--- src/rtl/adder_rv_arbiter.sv ---
// adder_rv_arbiter: round-robin front end that shares one in-order ready/valid
// adder among N requesters. The requester ID of each issued operation is kept
// in a tag FIFO so that every adder result is steered back to its owner.
module adder_rv_arbiter #(
  parameter int W = 32,
  parameter int N = 4,
  parameter int D = 4
) (
  input  logic                 clk,
  input  logic                 rst,
  input  logic [N-1:0]         req_valid,
  output logic [N-1:0]         req_ready,
  input  logic [N*W-1:0]       req_a,
  input  logic [N*W-1:0]       req_b,
  output logic [N-1:0]         rsp_valid,
  input  logic [N-1:0]         rsp_ready,
  output logic [N*W-1:0]       rsp_sum,
  output logic                 add_in_valid,
  input  logic                 add_in_ready,
  output logic [W-1:0]         add_in_a,
  output logic [W-1:0]         add_in_b,
  input  logic                 add_out_valid,
  output logic                 add_out_ready,
  input  logic [W-1:0]         add_out_sum,
  output logic [$clog2(D):0]   outstanding,
  output logic                 err_orphan
);

  localparam int IW = $clog2(N);
  localparam int PW = $clog2(D);

  logic [IW-1:0] rr_ptr;
  logic [IW-1:0] winner;
  logic [IW-1:0] head;
  logic [IW-1:0] tag_mem [D];
  logic [PW-1:0] wr_ptr;
  logic [PW-1:0] rd_ptr;
  logic [PW:0]   count;
  logic          tag_full;
  logic          tag_empty;
  logic          issue;
  logic          pop;

  // Round-robin search: scan from the highest offset down so the last hit is
  // the first valid requester at or after rr_ptr.
  always_comb begin
    int idx;
    idx    = 0;
    winner = rr_ptr;
    for (int k = N - 1; k >= 0; k--) begin
      idx = int'(rr_ptr) + k;
      if (idx >= N) idx = idx - N;
      if (req_valid[idx]) winner = IW'(idx);
    end
  end

  assign tag_full  = (count == (PW + 1)'(D));
  assign tag_empty = (count == '0);

  // Issue side never looks at add_in_ready, and a full tag FIFO blocks issue
  // even when a pop happens in the same cycle, so no rsp->req combinational path.
  assign add_in_valid = !rst && (|req_valid) && !tag_full;
  assign add_in_a     = req_a[int'(winner)*W +: W];
  assign add_in_b     = req_b[int'(winner)*W +: W];
  assign issue        = add_in_valid && add_in_ready;

  // One-hot accept to the granted requester on an actual issue.
  always_comb begin
    req_ready = '0;
    if (issue) req_ready[winner] = 1'b1;
  end

  assign head          = tag_mem[rd_ptr];
  assign add_out_ready = !rst && !tag_empty && rsp_ready[head];
  assign pop           = add_out_valid && add_out_ready;
  assign rsp_sum       = {N{add_out_sum}};
  assign outstanding   = count;

  // Return path: only the owner of the head tag sees the result as valid.
  always_comb begin
    rsp_valid = '0;
    if (!rst && add_out_valid && !tag_empty) rsp_valid[head] = 1'b1;
  end

  // Arbitration pointer, tag FIFO pointers/occupancy and the sticky orphan flag.
  always_ff @(posedge clk) begin
    if (rst) begin
      rr_ptr     <= '0;
      wr_ptr     <= '0;
      rd_ptr     <= '0;
      count      <= '0;
      err_orphan <= 1'b0;
    end else begin
      if (issue) begin
        rr_ptr <= (winner == IW'(N - 1)) ? '0 : winner + 1'b1;
        wr_ptr <= wr_ptr + 1'b1;
      end
      if (pop) rd_ptr <= rd_ptr + 1'b1;
      case ({issue, pop})
        2'b10:   count <= count + 1'b1;
        2'b01:   count <= count - 1'b1;
        default: count <= count;
      endcase
      if (add_out_valid && tag_empty) err_orphan <= 1'b1;
    end
  end

  // Tag storage needs no reset; entries are only read while occupancy covers them.
  always_ff @(posedge clk) begin
    if (issue) tag_mem[wr_ptr] <= winner;
  end

endmodule

--- config.mk ---
export PLATFORM = ihp-sg13g2
export DESIGN_NAME = adder_rv_arbiter
export DESIGN_NICKNAME = d
export VERILOG_FILES = /design/src/rtl/adder_rv_arbiter.sv
export SDC_FILE = /design/constraint.sdc
export NUM_CORES = 1
export LEC_CHECK = 0
export ABC_AREA = 1
export BUFFER_PORTS_ARGS = -buffer_cell sg13g2_buf_2
export CAP_MARGIN = 20
export CORE_ASPECT_RATIO = 1.1
export CORE_MARGIN = 24
export CORE_UTILIZATION = 30
export CTS_BUF_LIST = sg13g2_buf_4
export DETAILED_ROUTE_END_ITERATION = 10
export GPL_ROUTABILITY_DRIVEN = 0
export HOLD_SLACK_MARGIN = 0.02
export PLACE_DENSITY = 0.79
export SETUP_SLACK_MARGIN = 0.1
export SYNTH_ARGS = -nofsm -noshare
export SYNTH_HDL_FRONTEND = slang
export SYNTH_SLANG_ARGS = --single-unit
--- constraint.sdc ---
create_clock -name clk -period 1.2 [get_ports clk]
set_input_delay 0.06 -clock clk [delete_from_list [all_inputs] [get_ports clk]]
set_output_delay 0.06 -clock clk [all_outputs]
set_load 0.01 [all_outputs]
==> impl.org, run 1 <==
** Status
- Status :: finished with violations
- The final reports fail on negative setup slack.

** Detailed routing
- The first routing iteration left 269 violations.
- Wires add up to 32.1 mm.
- Detailed routing inserted a total of 5,316 vias.
- Via count normalized by instance count :: 5.38
- Antenna-violating nets left :: 0
- Number of remaining DRC errors :: 0
- The first detailed-routing pass took 5 iterations.
- Routed wirelength normalized by instance count :: around 33 µm

** Power and ir drop
- Summing internal, switching and leakage power gives roughly 7200 µW.
- Cell leakage power :: 0.965 µW
- PD cells :: 566 nW/µm²
- Max rail drop VDD :: between 6000 and 7000 µV

** Cells and area
- The layout has 1,438 filler cells.
- The number of antenna diodes in the final layout is 0.
- Share of cells above drive strength 1 :: 76.9%
- Final #Nets :: 1,288
- With fillers left out, the area of the finished cells amounts to 12,800 µm².
- Excluding fillers, the count of instances in the completed layout stands at 988.
- Layout area overhead :: 62.9%

** Placed design
- Post-DP Area :: 10,300 µm²
- Detailed placement ended at an HPWL of 26.2 mm.
- Count of buffers inserted at the top-level ports :: 345
- Placed Cells :: 953
- Worst slack after detailed placement :: -393 ps

** Global route
- The via count of the first global-routing pass is between 5,000 and 6,000.
- Entering global routing, the biggest net connects 9 pins.
- Wire length of the first global-routing pass :: 42.9 mm
- Total congestion overflow after global routing :: 0
- The initial antenna violation count came to 0.
- Global routing used 8.74% of the available tracks across all layers.

** Critical path
- Worst Path Class, Setup :: flop to primary output
- The worst setup path is captured at a primary output.
- Worst Path Max Fanout :: 8
- At the worst endpoint, the required time is between 1000 and 1500 ps.
- Crit path DAT :: 1680 ps
- STA classifies the critical path startpoint as a flop.
- The slowest stage of the critical path is the sg13g2_dfrbpq_2 cell.
- Ordered cell list for the critical path :: buf_8 -> o21ai_1 -> nand2_1 -> o21ai_1 -> nand2_2 -> nand2_2 -> nand2_2 -> nand2_2 -> nand2_2 -> buf_8 -> nand2_2 -> buf_8 -> buf_16 -> buf_16 -> nor2b_2 -> a21oi_2 -> nand2_2 -> buf_2
- Most frequent cell on the critical path :: sg13g2_nand2_2
- Delay of the slowest critical-path stage :: 220 ps

** Floorplanning
- Measured along the x axis, the die boundary spans 202 µm.
- Count of inserted tapcells :: 0
- Core box area :: 25,600 µm²
- Once the floorplan was initialized, standard cells occupied between 30% and 40% of the core.
- Boundary Pins :: 506
- The initialized floorplan defines 44 standard-cell rows.
- From bottom edge to top edge, the die measures around 220 µm.
- The die covers 44,000 µm².

** Timing
- Skew final :: about 5.7 ps
- Total count of hold-check failures in the final report :: 0
- Static timing analysis puts the maximum clock frequency at 576 MHz.
- Across all setup checks in the final design, the least slack found is -536 ps.
- Post-route clock period utilization :: 145%
- RSZ-0062 raised after global routing :: yes
- Relative slew margins :: 91.5%
- At the pin with the least slew margin, the transition time is 212 ps.
- The number of max-fanout violations in the final report came to 0.
- Final count of pins violating max slew :: 0
- Counting I/O delays and the setup requirement, the final critical path takes 1740 ps.
- Hold Worst Slack :: ~43 ps
- Setup violations remaining at the end of the flow were counted as 76.

** Hold path
- The min-delay analysis places its worst path in the category input port to flop.

** Logic synthesis
- Mapped Cells :: 668
- Area share of the largest cell type after synthesis :: 13.0%
- Sequential cell area fraction in the yosys report :: roughly 13%
- Total of warnings raised by yosys :: 1
- Ranked by total cell area, the synthesized netlist is headed by sg13g2_a21oi_2, sg13g2_dfrbpq_1, sg13g2_buf_1.
- Synth cell types :: 26
- After synthesis, the mean cell area works out to 11.7 µm².
- Summed over all instances, the cell type with the most area after synthesis is sg13g2_a21oi_2.
- Synth Cell Area :: 7840 µm²
- FF+latch count, synth :: 20

** CTS
- The cell sitting at the root of the clock tree is a sg13g2_buf_4.
- TritonCTS built the clock tree.
- The number of clock buffers added by TritonCTS is 5.
- Count of clock tree sinks :: 20
- After clock tree synthesis, the clock-pin slew on the worst setup and hold paths is 40 ps.
- For this design, the CTS-stage hold fixing added 0 buffers.
- No sink is reached through more buffers than the 2 on the longest clock path.
- Clock latency of the later-clocked register in the worst-skew pair :: 190 ps
- Depth of the CTS H-tree :: 2

** Job
- MaxCap Viol Count :: 0
[state kept, by name (all words and copies together), names as in the netlist, named ones only]
| signal | cells |
|---|---|
| err_orphan | 1 |
| rr_ptr | 2 |
| rd_ptr | 2 |
| outstanding | 3 |
| tag_mem | 8 |
| wr_ptr | 2 |
[cell families after synthesis]
| group | after synthesis | share of synthesized area, % |
|---|---|---|
| AO/OA/AOI/OAI | 149 | 22.2 |
| XOR/XNOR | 2 | 0.370 |
| flip-flops | 20 | 12.5 |
| buffers and inverters | 180 | 26.2 |
| other | 1 | 0.0926 |
| AND/OR/NAND/NOR | 316 | 38.7 |
[worst max-delay path, delay by kind of cell (launching register included)]
kind	cells	cell delay, ps
buffers and inverters	6	540
AND/OR/NAND/NOR	9	440
AO/OA/AOI/OAI	3	260
flip-flops	1	220
[final timing paths]
path,startpoint,endpoint,cells past startpoint,slack [ps]
worst max-delay path,rr_ptr[0]$_SDFFE_PP0P_,add_in_b[5],18,-540
worst min-delay path,rst,outstanding[1]$_SDFFE_PP0P_,2,40
worst max register to register,rr_ptr[0]$_SDFFE_PP0P_,rr_ptr[1]$_SDFFE_PP0P_,18,-340
worst min register to register,err_orphan$_SDFFE_PP0P_,err_orphan$_SDFFE_PP0P_,2,300
[layout by cell type, fill, tap and decap left out, drive strengths merged, types with 4 or more instances in the layout]
cell type,instances
buf,460
a21oi,143
nor2b,140
nand2,112
nor2,34
inv,21
tiehi,20
dfrbpq,20
nand3,15
nor3,11
o21ai,4
[routing by layer]
| layer | up-vias | wire (µm) | track usage (%) |
|---|---|---|---|
| Metal5 | - | 158 | 0 |
| Metal1 | 2650 | - | - |
| Metal2 | 2426 | 16100 | 20.0 |
| Metal4 | 10 | 1520 | 0.468 |
| Metal3 | 230 | 14400 | 15.0 |
[per-stage QoR]
step | setup TNS (ps) | util, %
after floorplan | -4770 | -
after global placement | -18030 | 40.3
after detailed placement | -23040 | 40.3
after CTS | -34450 | 45.3
after global routing | -43510 | 49.8
final | -34010 | 49.8
[cell type report]
| cell class | count | area [µm²] | area share, % |
|---|---|---|---|
| tie | 20 | 145 | 1.14 |
| clock inverter | 2 | 10.9 | 0.0853 |
| inverter | 19 | 134 | 1.05 |
| clock buffer | 5 | 72.6 | 0.569 |
| timing repair buffer | 455 | 6000 | 47.0 |
| multi-input combinational | 467 | 5410 | 42.4 |
| sequential | 20 | 989 | 7.75 |
[synthesized netlist by cell type]
| master | instances |
|---|---|
| sg13g2_a21oi_1 | 73 |
| sg13g2_a21oi_2 | 70 |
| sg13g2_a221oi_1 | 1 |
| sg13g2_a22oi_1 | 1 |
| sg13g2_and2_1 | 1 |
| sg13g2_buf_1 | 129 |
| sg13g2_buf_16 | 13 |
| sg13g2_buf_2 | 1 |
| sg13g2_buf_4 | 2 |
| sg13g2_buf_8 | 16 |
| sg13g2_dfrbpq_1 | 20 |
| sg13g2_inv_1 | 18 |
| sg13g2_inv_4 | 1 |
| sg13g2_nand2_1 | 47 |
| sg13g2_nand2_2 | 65 |
| sg13g2_nand2b_1 | 2 |
| sg13g2_nand3_1 | 15 |
| sg13g2_nand3b_1 | 1 |
| sg13g2_nor2_1 | 31 |
| sg13g2_nor2_2 | 3 |
| sg13g2_nor2b_1 | 91 |
| sg13g2_nor2b_2 | 49 |
| sg13g2_nor3_1 | 11 |
| sg13g2_o21ai_1 | 4 |
| sg13g2_tiehi | 1 |
| sg13g2_xnor2_1 | 2 |
[repair_timing]
item / CTS / global route
endpoints found under the hold margin: 0 / 0
pin swaps: 21 / 19
cloned: 0 / 0
endpoints found under the setup margin: 87 / 91
setup buffers: 19 / 9
gates resized for setup: 127 / 133
[power breakdown]
group          switching [µW]  total [µW]  internal, µW
sequential               63.0        1130          1070
clock                     155         315           158
combinational            2450        5780          3320
Note: power is estimated with default switching activity, not from simulation.
==> inputs of run 2 (changes only) <==
ABC_AREA = 0   (was 1)
PLACE_DENSITY = 0.89   (was 0.79)
==> impl.org, run 2 <==
** Cells and area
- Most common cell after layout, fill and taps aside :: sg13g2_buf_2
- Compared with the post-synthesis result, the final layout area differs by 63.9%.
- Finished Layout Cells :: 631 (-36%)
- The number of flip-flops in the largest register came to 8 (unchanged).
- Share of cells above drive strength 1 :: 66.6% (-10 points)
- The antenna cell count came to 0 (unchanged).
- The number of fill cells in the layout came to 1,002 (-30%).
- Ranked by flip-flop count, first place goes to tag_mem.
- The count of nets after finishing was 930 (-28%).
- The top cell types in the final layout, fill and taps aside, are sg13g2_buf_2, sg13g2_mux4_1, sg13g2_buf_1.
- The finished layout cell area came to 9250 µm² (-28%).

** Hold path
- The path class of the tightest hold or removal check is input port to flop.
- Beginning of the worst hold path :: add_out_valid

** Logic synthesis
- The synthesis-stage register bit count was 20 (unchanged).
- Among all cell types in the netlist, the one instantiated most often is sg13g2_buf_1.
- The area fraction of the dominant cell type after synthesis was 45.2% (+32 points).
- The share of the yosys chip area belonging to registers came to 17.4% (+4.9 points).
- Summed over all instances, the cell type with the most area after synthesis is sg13g2_mux4_1.
- The post-synthesis average cell area came to 17.0 µm² (+45%).
- Synth cell types :: 29 (+12%)
- Ranked by instance count, the synthesized netlist is headed by sg13g2_buf_1, sg13g2_mux4_1, sg13g2_dfrbpq_1.
- The total of warnings raised by yosys was 1 (unchanged).
- Synth Flop Type :: sg13g2_dfrbpq_1
- The synthesized instance count came to 331 (-50%).
- Sorting the synthesized cells by area gives the leading types as sg13g2_mux4_1, sg13g2_dfrbpq_1, sg13g2_buf_1.
- The synthesized area is 5640 µm² (-28%).

** Detailed routing
- The remaining antenna violation count after routing was 0 (unchanged).
- Vias after detailed routing :: 3,566 (-33%)
- Via count normalized by instance count :: 5.65 (+5.0%)
- The detailed-router iteration count before antenna repair came to 4 (-1).
- The routed wire length is 27.9 mm (-13%).
- The wire length per cell after detailed routing was 44.2 µm (+36%).
- Number of remaining DRC errors :: 0 (unchanged)
- The detailed router's first-iteration violation count was 202 (-25%).

** Timing
- Skew final :: 5.15 ps (-0.564 ps)
- Final count of pins violating max slew :: 0 (unchanged)
- The pin slew with the least headroom to its limit is 223 ps (+10.8 ps).
- RSZ-0062 raised after global routing :: yes
- The setup slack of the critical path after layout came to -243 ps (+293 ps).
- The max-slew headroom at the worst pin was 91.1% (-0.43 points).
- Post-route clock period utilization :: 120% (-24 points)
- Number of max-fanout violations in the final report :: 0 (unchanged)
- The number of hold violations in the final report came to 0 (unchanged).
- Tmin final :: 1440 ps (-293 ps)
- Timing-limited maximum frequency :: 693 MHz (+20%)
- The number of setup violations in the final report is 76 (unchanged).

** Floorplanning
- The die footprint came to 34,300 µm² (-22%).
- Count of inserted tapcells :: 0 (unchanged)
- The die extent in y was 192 µm (-12%).
- The overall die width came to 179 µm (-12%).
- The area of the placeable core is 18,300 µm² (-29%).
- The cell row count is 37 (-16%).
- The starting density of the core is 30.9% (+0.32 points).
- The count of boundary I/O pins is 506 (unchanged).

** Critical path
- Ordered cell list for the critical path :: nor2b_2 -> nand2b_1 -> a221oi_1 -> buf_2 -> buf_8 -> buf_16 -> buf_16 -> mux4_1 -> buf_8
- In this run the worst setup path begins at rr_ptr[0]$_SDFFE_PP0P_.
- Slowest CP cell :: sg13g2_mux4_1
- The critical path is of the flop to primary output type.
- The data required time of the critical path was 1140 ps (about the same).
- STA classifies the critical path startpoint as a flop.
- The critical path's largest stage delay came to 240 ps (+20 ps).
- The data arrival time of the critical path was 1380 ps (-300 ps).
- STA classifies the critical path endpoint as a primary output.
- The maximum fanout along the worst path was 8 (unchanged).

** Power and ir drop
- Cell leakage power :: 0.660 µW (-32%)
- The power share of the combinational group is 61.4% (-19 points).
- Part of the power in the clock network :: 9.1% (+4.7 points)
- The worst voltage drop across the vdd grid is 3460 µV (-45%).
- The switching component of the power is 1010 µW (-62%).
- Power, Total :: 3550 µW (-51%)
- Proportion of total power due to net switching :: 28.3% (-8.7 points)
- The cell internal power dissipation came to 2540 µW (-44%).
- The power per cell area was 384 nW/µm² (-32%).
- The power share of the sequential group is 29.5% (+14 points).

** Placed design
- HPWL Detailed :: 25.4 mm (-3.1%)
- Post-DP Area :: 8510 µm² (-18%)
- The number of input and output port buffers inserted came to 345 (unchanged).
- Placed Cells :: 604 (-37%)

** Global route
- The pin count of the biggest net entering global routing is 9 (unchanged).
- Wire length of the first global-routing pass :: 36.9 mm (-14%)
- GRT Resource Usage Total :: 10.3% (+1.6 points)
- Via count of the first global-routing pass :: 4,002 (-28%)
- Number of antenna violations at the first check in global routing :: 0 (unchanged)
- Total congestion overflow after global routing :: 0 (unchanged)

** CTS
- CTS Buf Count :: 5 (unchanged)
- Depth of the CTS H-tree :: 2 (unchanged)
- Clock transition time at the flip-flop clock pins of the worst setup and hold paths :: 40 ps (about the same)
- Bufs on Longest Clock Path :: 2 (unchanged)
- TritonCTS built the clock tree.
- Number of hold buffers added after CTS :: 0 (unchanged)
- The latest clock arrival within the worst-skew pair came to 190 ps (about the same).
- The tree is rooted in a sg13g2_buf_4.
- The total clock sinks is 20 (unchanged).

** Job
- MaxCap Viol Count :: 0 (unchanged)

** Status
- Status :: finished with violations
- The final reports fail on negative setup slack.
==> run 2: power groups by stage <==
| stage | sequential [µW] | clock [µW] | combinational, µW |
|---|---|---|---|
| finish | 1040 | 323 | 2180 |
| detailed placement | 1050 | 0 | 1970 |
| global placement | 1050 | 0 | 1920 |
| global route | 1050 | 359 | 2290 |
| CTS | 1040 | 333 | 2100 |
| floorplan | 1040 | 0 | 1160 |
==> run 2: cell families (layout without fill, tap and decap cells) <==
kind of cell / after synthesis / count (layout) / synth area share (%)
AO/OA/AOI/OAI: 16 / 16 / 2.77
XOR/XNOR: 5 / 5 / 1.29
buffers and inverters: 155 / 436 / 21.4
flip-flops: 20 / 20 / 17.4
multiplexers: 73 / 73 / 47.2
other: 1 / 20 / 0.129
AND/OR/NAND/NOR: 61 / 61 / 9.87
==> run 2: layout make-up <==
class                           instances  area [µm²]  area share, %
Timing Repair Buffer                  422        4450           48.1
Multi-Input combinational cell        155        3530           38.1
Sequential cell                        20         991           10.7
Tie cell                               20         145           1.57
Clock buffer                            5        72.6          0.785
Inverter                                6        45.4          0.491
Clock inverter                          3        16.3          0.177
==> run 2: worst paths after layout <==
| kind | end | slack, ps | cells after the start |
|---|---|---|---|
| setup / recovery | add_in_a[19] | -240 | 9 |
| setup reg to reg | outstanding[1]$_SDFFE_PP0P_ | -70 | 7 |
| hold reg to reg | err_orphan$_SDFFE_PP0P_ | 290 | 2 |
| hold / removal | err_orphan$_SDFFE_PP0P_ | 50 | 3 |
==> run 2: what timing repair did <==
| action | in CTS | in global routing |
|---|---|---|
| setup endpoints to repair | 87 | 91 |
| pin swaps | 3 | 10 |
| resized for setup | 30 | 30 |
| setup buffers | 6 | 13 |
==> run 2: per-layer routing <==
metal / vias to the layer above / GRT usage (%) / share of wire (%) / wire length [µm]
Metal1: 1762 / - / - / -
Metal2: 1727 / 24.5 / 53 / 14900
Metal3: 77 / 17.4 / 45 / 12600
Metal4: 0 / 0.145 / 1.4 / 386
Metal5: - / 0 / 0 / 0
==> run 2: worst max-delay path: cells and delay by family, from the launching register on <==
kind	cells	cell delay [ps]
buffers and inverters	5	490
muxes	1	240
DFF	1	210
AOI/OAI and AO/OA	1	130
and+or+nand+nor	2	120
==> run 2: metrics by stage <==
step	utilization (%)	setup slack [ps]	hold slack, ps	TNS (ps)
3_3_place_gp	46.6	-189	120	-9370
4_1_cts	49.0	-258	47.7	-15250
6_report	50.6	-243	53.2	-13730
3_5_place_dp	46.6	-204	120	-10370
5_1_grt	50.6	-331	48.6	-20570
2_1_floorplan	-	-25.4	178	-25.4
==> inputs of run 3 (changes only) <==
BUFFER_PORTS_ARGS = -buffer_cell sg13g2_buf_1   (was -buffer_cell sg13g2_buf_2)
SKIP_CTS_REPAIR_TIMING = 1   (was unset)
==> impl.org, run 3 (same netlist as run 2, synthesis figures left out) <==
** CTS
- The CTS buffer count was 5 (unchanged).
- CTS placed an instance of sg13g2_buf_4 at the clock tree root.
- The latest clock arrival within the worst-skew pair is 200 ps (about the same).
- Depth of the CTS H-tree :: 2 (unchanged)
- The number of buffers on the longest clock path is 2 (unchanged).
- Clock transition time at the flip-flop clock pins of the worst setup and hold paths :: 50 ps (about the same)
- CTS tree :: done
- Count of clock tree sinks :: 20 (unchanged)

** Timing
- RSZ-0062 raised after global routing :: yes
- The number of hold violations in the final report is 0 (unchanged).
- The number of setup violations in the final report came to 75 (-1.3%).
- Skew final :: 7.57 ps (+2.42 ps)
- Hold Worst Slack :: 67.2 ps (+14.0 ps)
- Relative slew margins :: 92.0% (+0.93 points)
- The pin slew with the least headroom to its limit came to 200 ps (-23.4 ps).
- The fmax is 668 MHz (-3.6%).
- Post-route clock period utilization :: 125% (+4.5 points)
- The setup slack of the critical path after layout was -297 ps (-53.8 ps).
- Number of max-fanout violations in the final report :: 0 (unchanged)
- The minimum clock period came to 1500 ps (+53.8 ps).
- The final-report max-slew violation count was 0 (unchanged).
- Fin Setup TNS :: -17,210 ps (-3480 ps)

** Detailed routing
- The detailed-router iteration count before antenna repair came to 4 (unchanged).
- The detailed router's first-iteration violation count is 193 (-4.5%).
- The routed wire length came to 27.4 mm (-1.6%).
- Vias after detailed routing :: 3,617 (+1.4%)
- The wire length per cell after detailed routing was 43.2 µm (-2.2%).
- The DRC violation count after routing came to 0 (unchanged).
- Antenna-violating nets left :: 0 (unchanged)
- Via count normalized by instance count :: 5.70 (+0.79%)

** Floorplanning
- The number of well-tap cells placed was 0 (unchanged).
- Starting density of the core :: 30.9% (unchanged)
- Die Width :: 179 µm (unchanged)
- Die area :: 34,300 µm² (unchanged)
- Boundary Pins :: 506 (unchanged)
- Number of rows in the core area :: 37 (unchanged)
- The area of the placeable core is 18,300 µm² (unchanged).
- Vert. Die Dim :: 192 µm (unchanged)

** Critical path
- Delay of the slowest critical-path stage :: 270 ps (+30 ps)
- The count of cells along the worst register-to-register path is 11 (+4).
- Worst Path Max Fanout :: 8 (unchanged)
- The worst setup path is launched from a flop.
- Slowest CP cell :: sg13g2_mux4_1
- Minimum setup slack among reg-to-reg paths :: -140 ps (-70 ps)
- The data required time of the critical path was 1140 ps (about the same).
- Worst Path Class, Setup :: flop to primary output
- In this run the critical register-to-register path is captured at rr_ptr[0]$_SDFFE_PP0P_.
- Top delay family on crit path :: buffers and inverters
- The worst path buffer plus inverter count came to 3 (-2).
- Sort of element at the end of the critical path :: primary output
- Crit path DAT :: 1440 ps (+60 ps)
- In this run the critical register-to-register path is launched from rr_ptr[0]$_SDFFE_PP0P_.
- The signal on the critical path passes through nor2b_2 -> nand2b_1 -> a221oi_1 -> buf_8 -> buf_2 -> mux4_1 -> buf_1.

** Power and ir drop
- The switching component of the power was 994 µW (-1.2%).
- Proportion of total power due to net switching :: 28.9% (+0.54 points)
- The power share of the combinational group was 60.2% (-1.2 points).
- Total internal power :: 2450 µW (-3.8%)
- PD cells :: 393 nW/µm² (+2.5%)
- Cell leakage power :: 0.673 µW (+1.9%)
- Part of the power in the clock network :: 9.4% (+0.3 points)
- Max rail drop VDD :: 8440 µV (+140%)
- Sequential power share :: 30.4% (+0.9 points)

** Cells and area
- Layout area overhead :: 55.0%
- Finished Layout Cells :: 635 (+0.63%)
- Antenna diode count :: 0 (unchanged)
- Storage element area :: 991 µm² (unchanged)
- Final #Nets :: 934 (+0.43%)
- Flip-flop count of the largest register, all copies and words added :: 8 (unchanged)
- Commonest non-fill, non-tap cells in the layout :: sg13g2_buf_1, sg13g2_buf_2, sg13g2_mux4_1
- Area of the multi-input gates :: 3490 µm² (-0.93%)
- Ranked by flip-flop count, first place goes to tag_mem.
- Share of cells above drive strength 1 :: 20.8% (-46 points)
- The number of fill cells in the layout is 1,027 (+2.5%).
- The library cell used most frequently in the layout, excluding fill and tap cells, is sg13g2_buf_1.

** Hold path
- The worst hold path begins at add_out_valid.
- Hold depth :: 3 (unchanged)
- The worst hold path belongs to the class input port to flop.
- The path with the worst hold slack has its endpoint at err_orphan$_SDFFE_PP0P_.

** Placed design
- HPWL Detailed :: 25.1 mm (-1.1%)
- The total instance count after detailed placement is 608 (+0.66%).
- Count of buffers inserted at the top-level ports :: 345 (unchanged)

** Global route
- The total routing resource utilization after global routing came to 10.2% (-0.16 points).
- Via count of the first global-routing pass :: 4,029 (+0.67%)
- Largest net degree at the start of global routing :: 9 (unchanged)
- Wire length of the first global-routing pass :: 36.3 mm (-1.6%)
- Total congestion overflow after global routing :: 0 (unchanged)
- Number of antenna violations at the first check in global routing :: 0 (unchanged)

** Job
- The number of maximum-capacitance violations came to 0 (unchanged).

** Status
- The final reports fail on negative setup slack.
- Status :: finished with violations
## run 3: cell count changes in the layout (fill, tap and decap cells not counted), sizes merged
cell / change
buf: +4
## run 3: layout make-up
type	instances	share of cell area (%)
clock buffers	5	0.830
clock inverters	3	0.187
tie cells	20	1.66
repair buffers	426	45.6
flip-flops and latches	20	11.3
multi-input cells	155	39.9
inverters	6	0.436
## run 3: worst max path at each step
stage                                 from                     endpoint  depth (start not counted)
floorplan                             flop  outstanding[1]$_SDFFE_PP0P_                          6
global placement    rr_ptr[1]$_SDFFE_PP0P_                 add_in_a[10]                          7
detailed placement            req_valid[2]                 add_in_a[12]                          8
CTS                 rr_ptr[0]$_SDFFE_PP0P_                 add_in_a[12]                          7
global route        rr_ptr[0]$_SDFFE_PP0P_                 add_in_a[19]                          8
finish              rr_ptr[0]$_SDFFE_PP0P_                 add_in_a[12]                          7
## run 3: worst min-delay path: cells and delay by family
family	cells	cell delay (ps)
buf+inv	1	60
simple gates	1	30
compound gates	1	70
## run 3: stage by stage
stage | worst slack [ps] | power [µW] | util [%] | instance area [µm²]
final | -297 | 3440 | 47.9 | 8750
after global routing | -378 | 3590 | 47.9 | 8750
after CTS | -367 | 3190 | 44.1 | 8050
after detailed placement | -149 | 2870 | 43.6 | 7960
after global placement | -75.9 | 2820 | 43.6 | 7960
after floorplan | -25.4 | 2200 | - | 5780
## run 3: layer usage
metal	vias up	wire length (µm)	global-route usage [%]
Metal5	-	0	0
Metal4	0	519	0.223
Metal3	83	12400	17.2
Metal2	1767	14500	23.9
Metal1	1767	-	-
## run 3: power by group through the flow
stage | registers (µW) | logic, µW | clock network [µW]
final | 1050 | 2070 | 323
after global routing | 1050 | 2190 | 351
after global placement | 1050 | 1770 | 0
after floorplan | 1040 | 1160 | 0
after detailed placement | 1050 | 1810 | 0
after CTS | 1040 | 1820 | 331
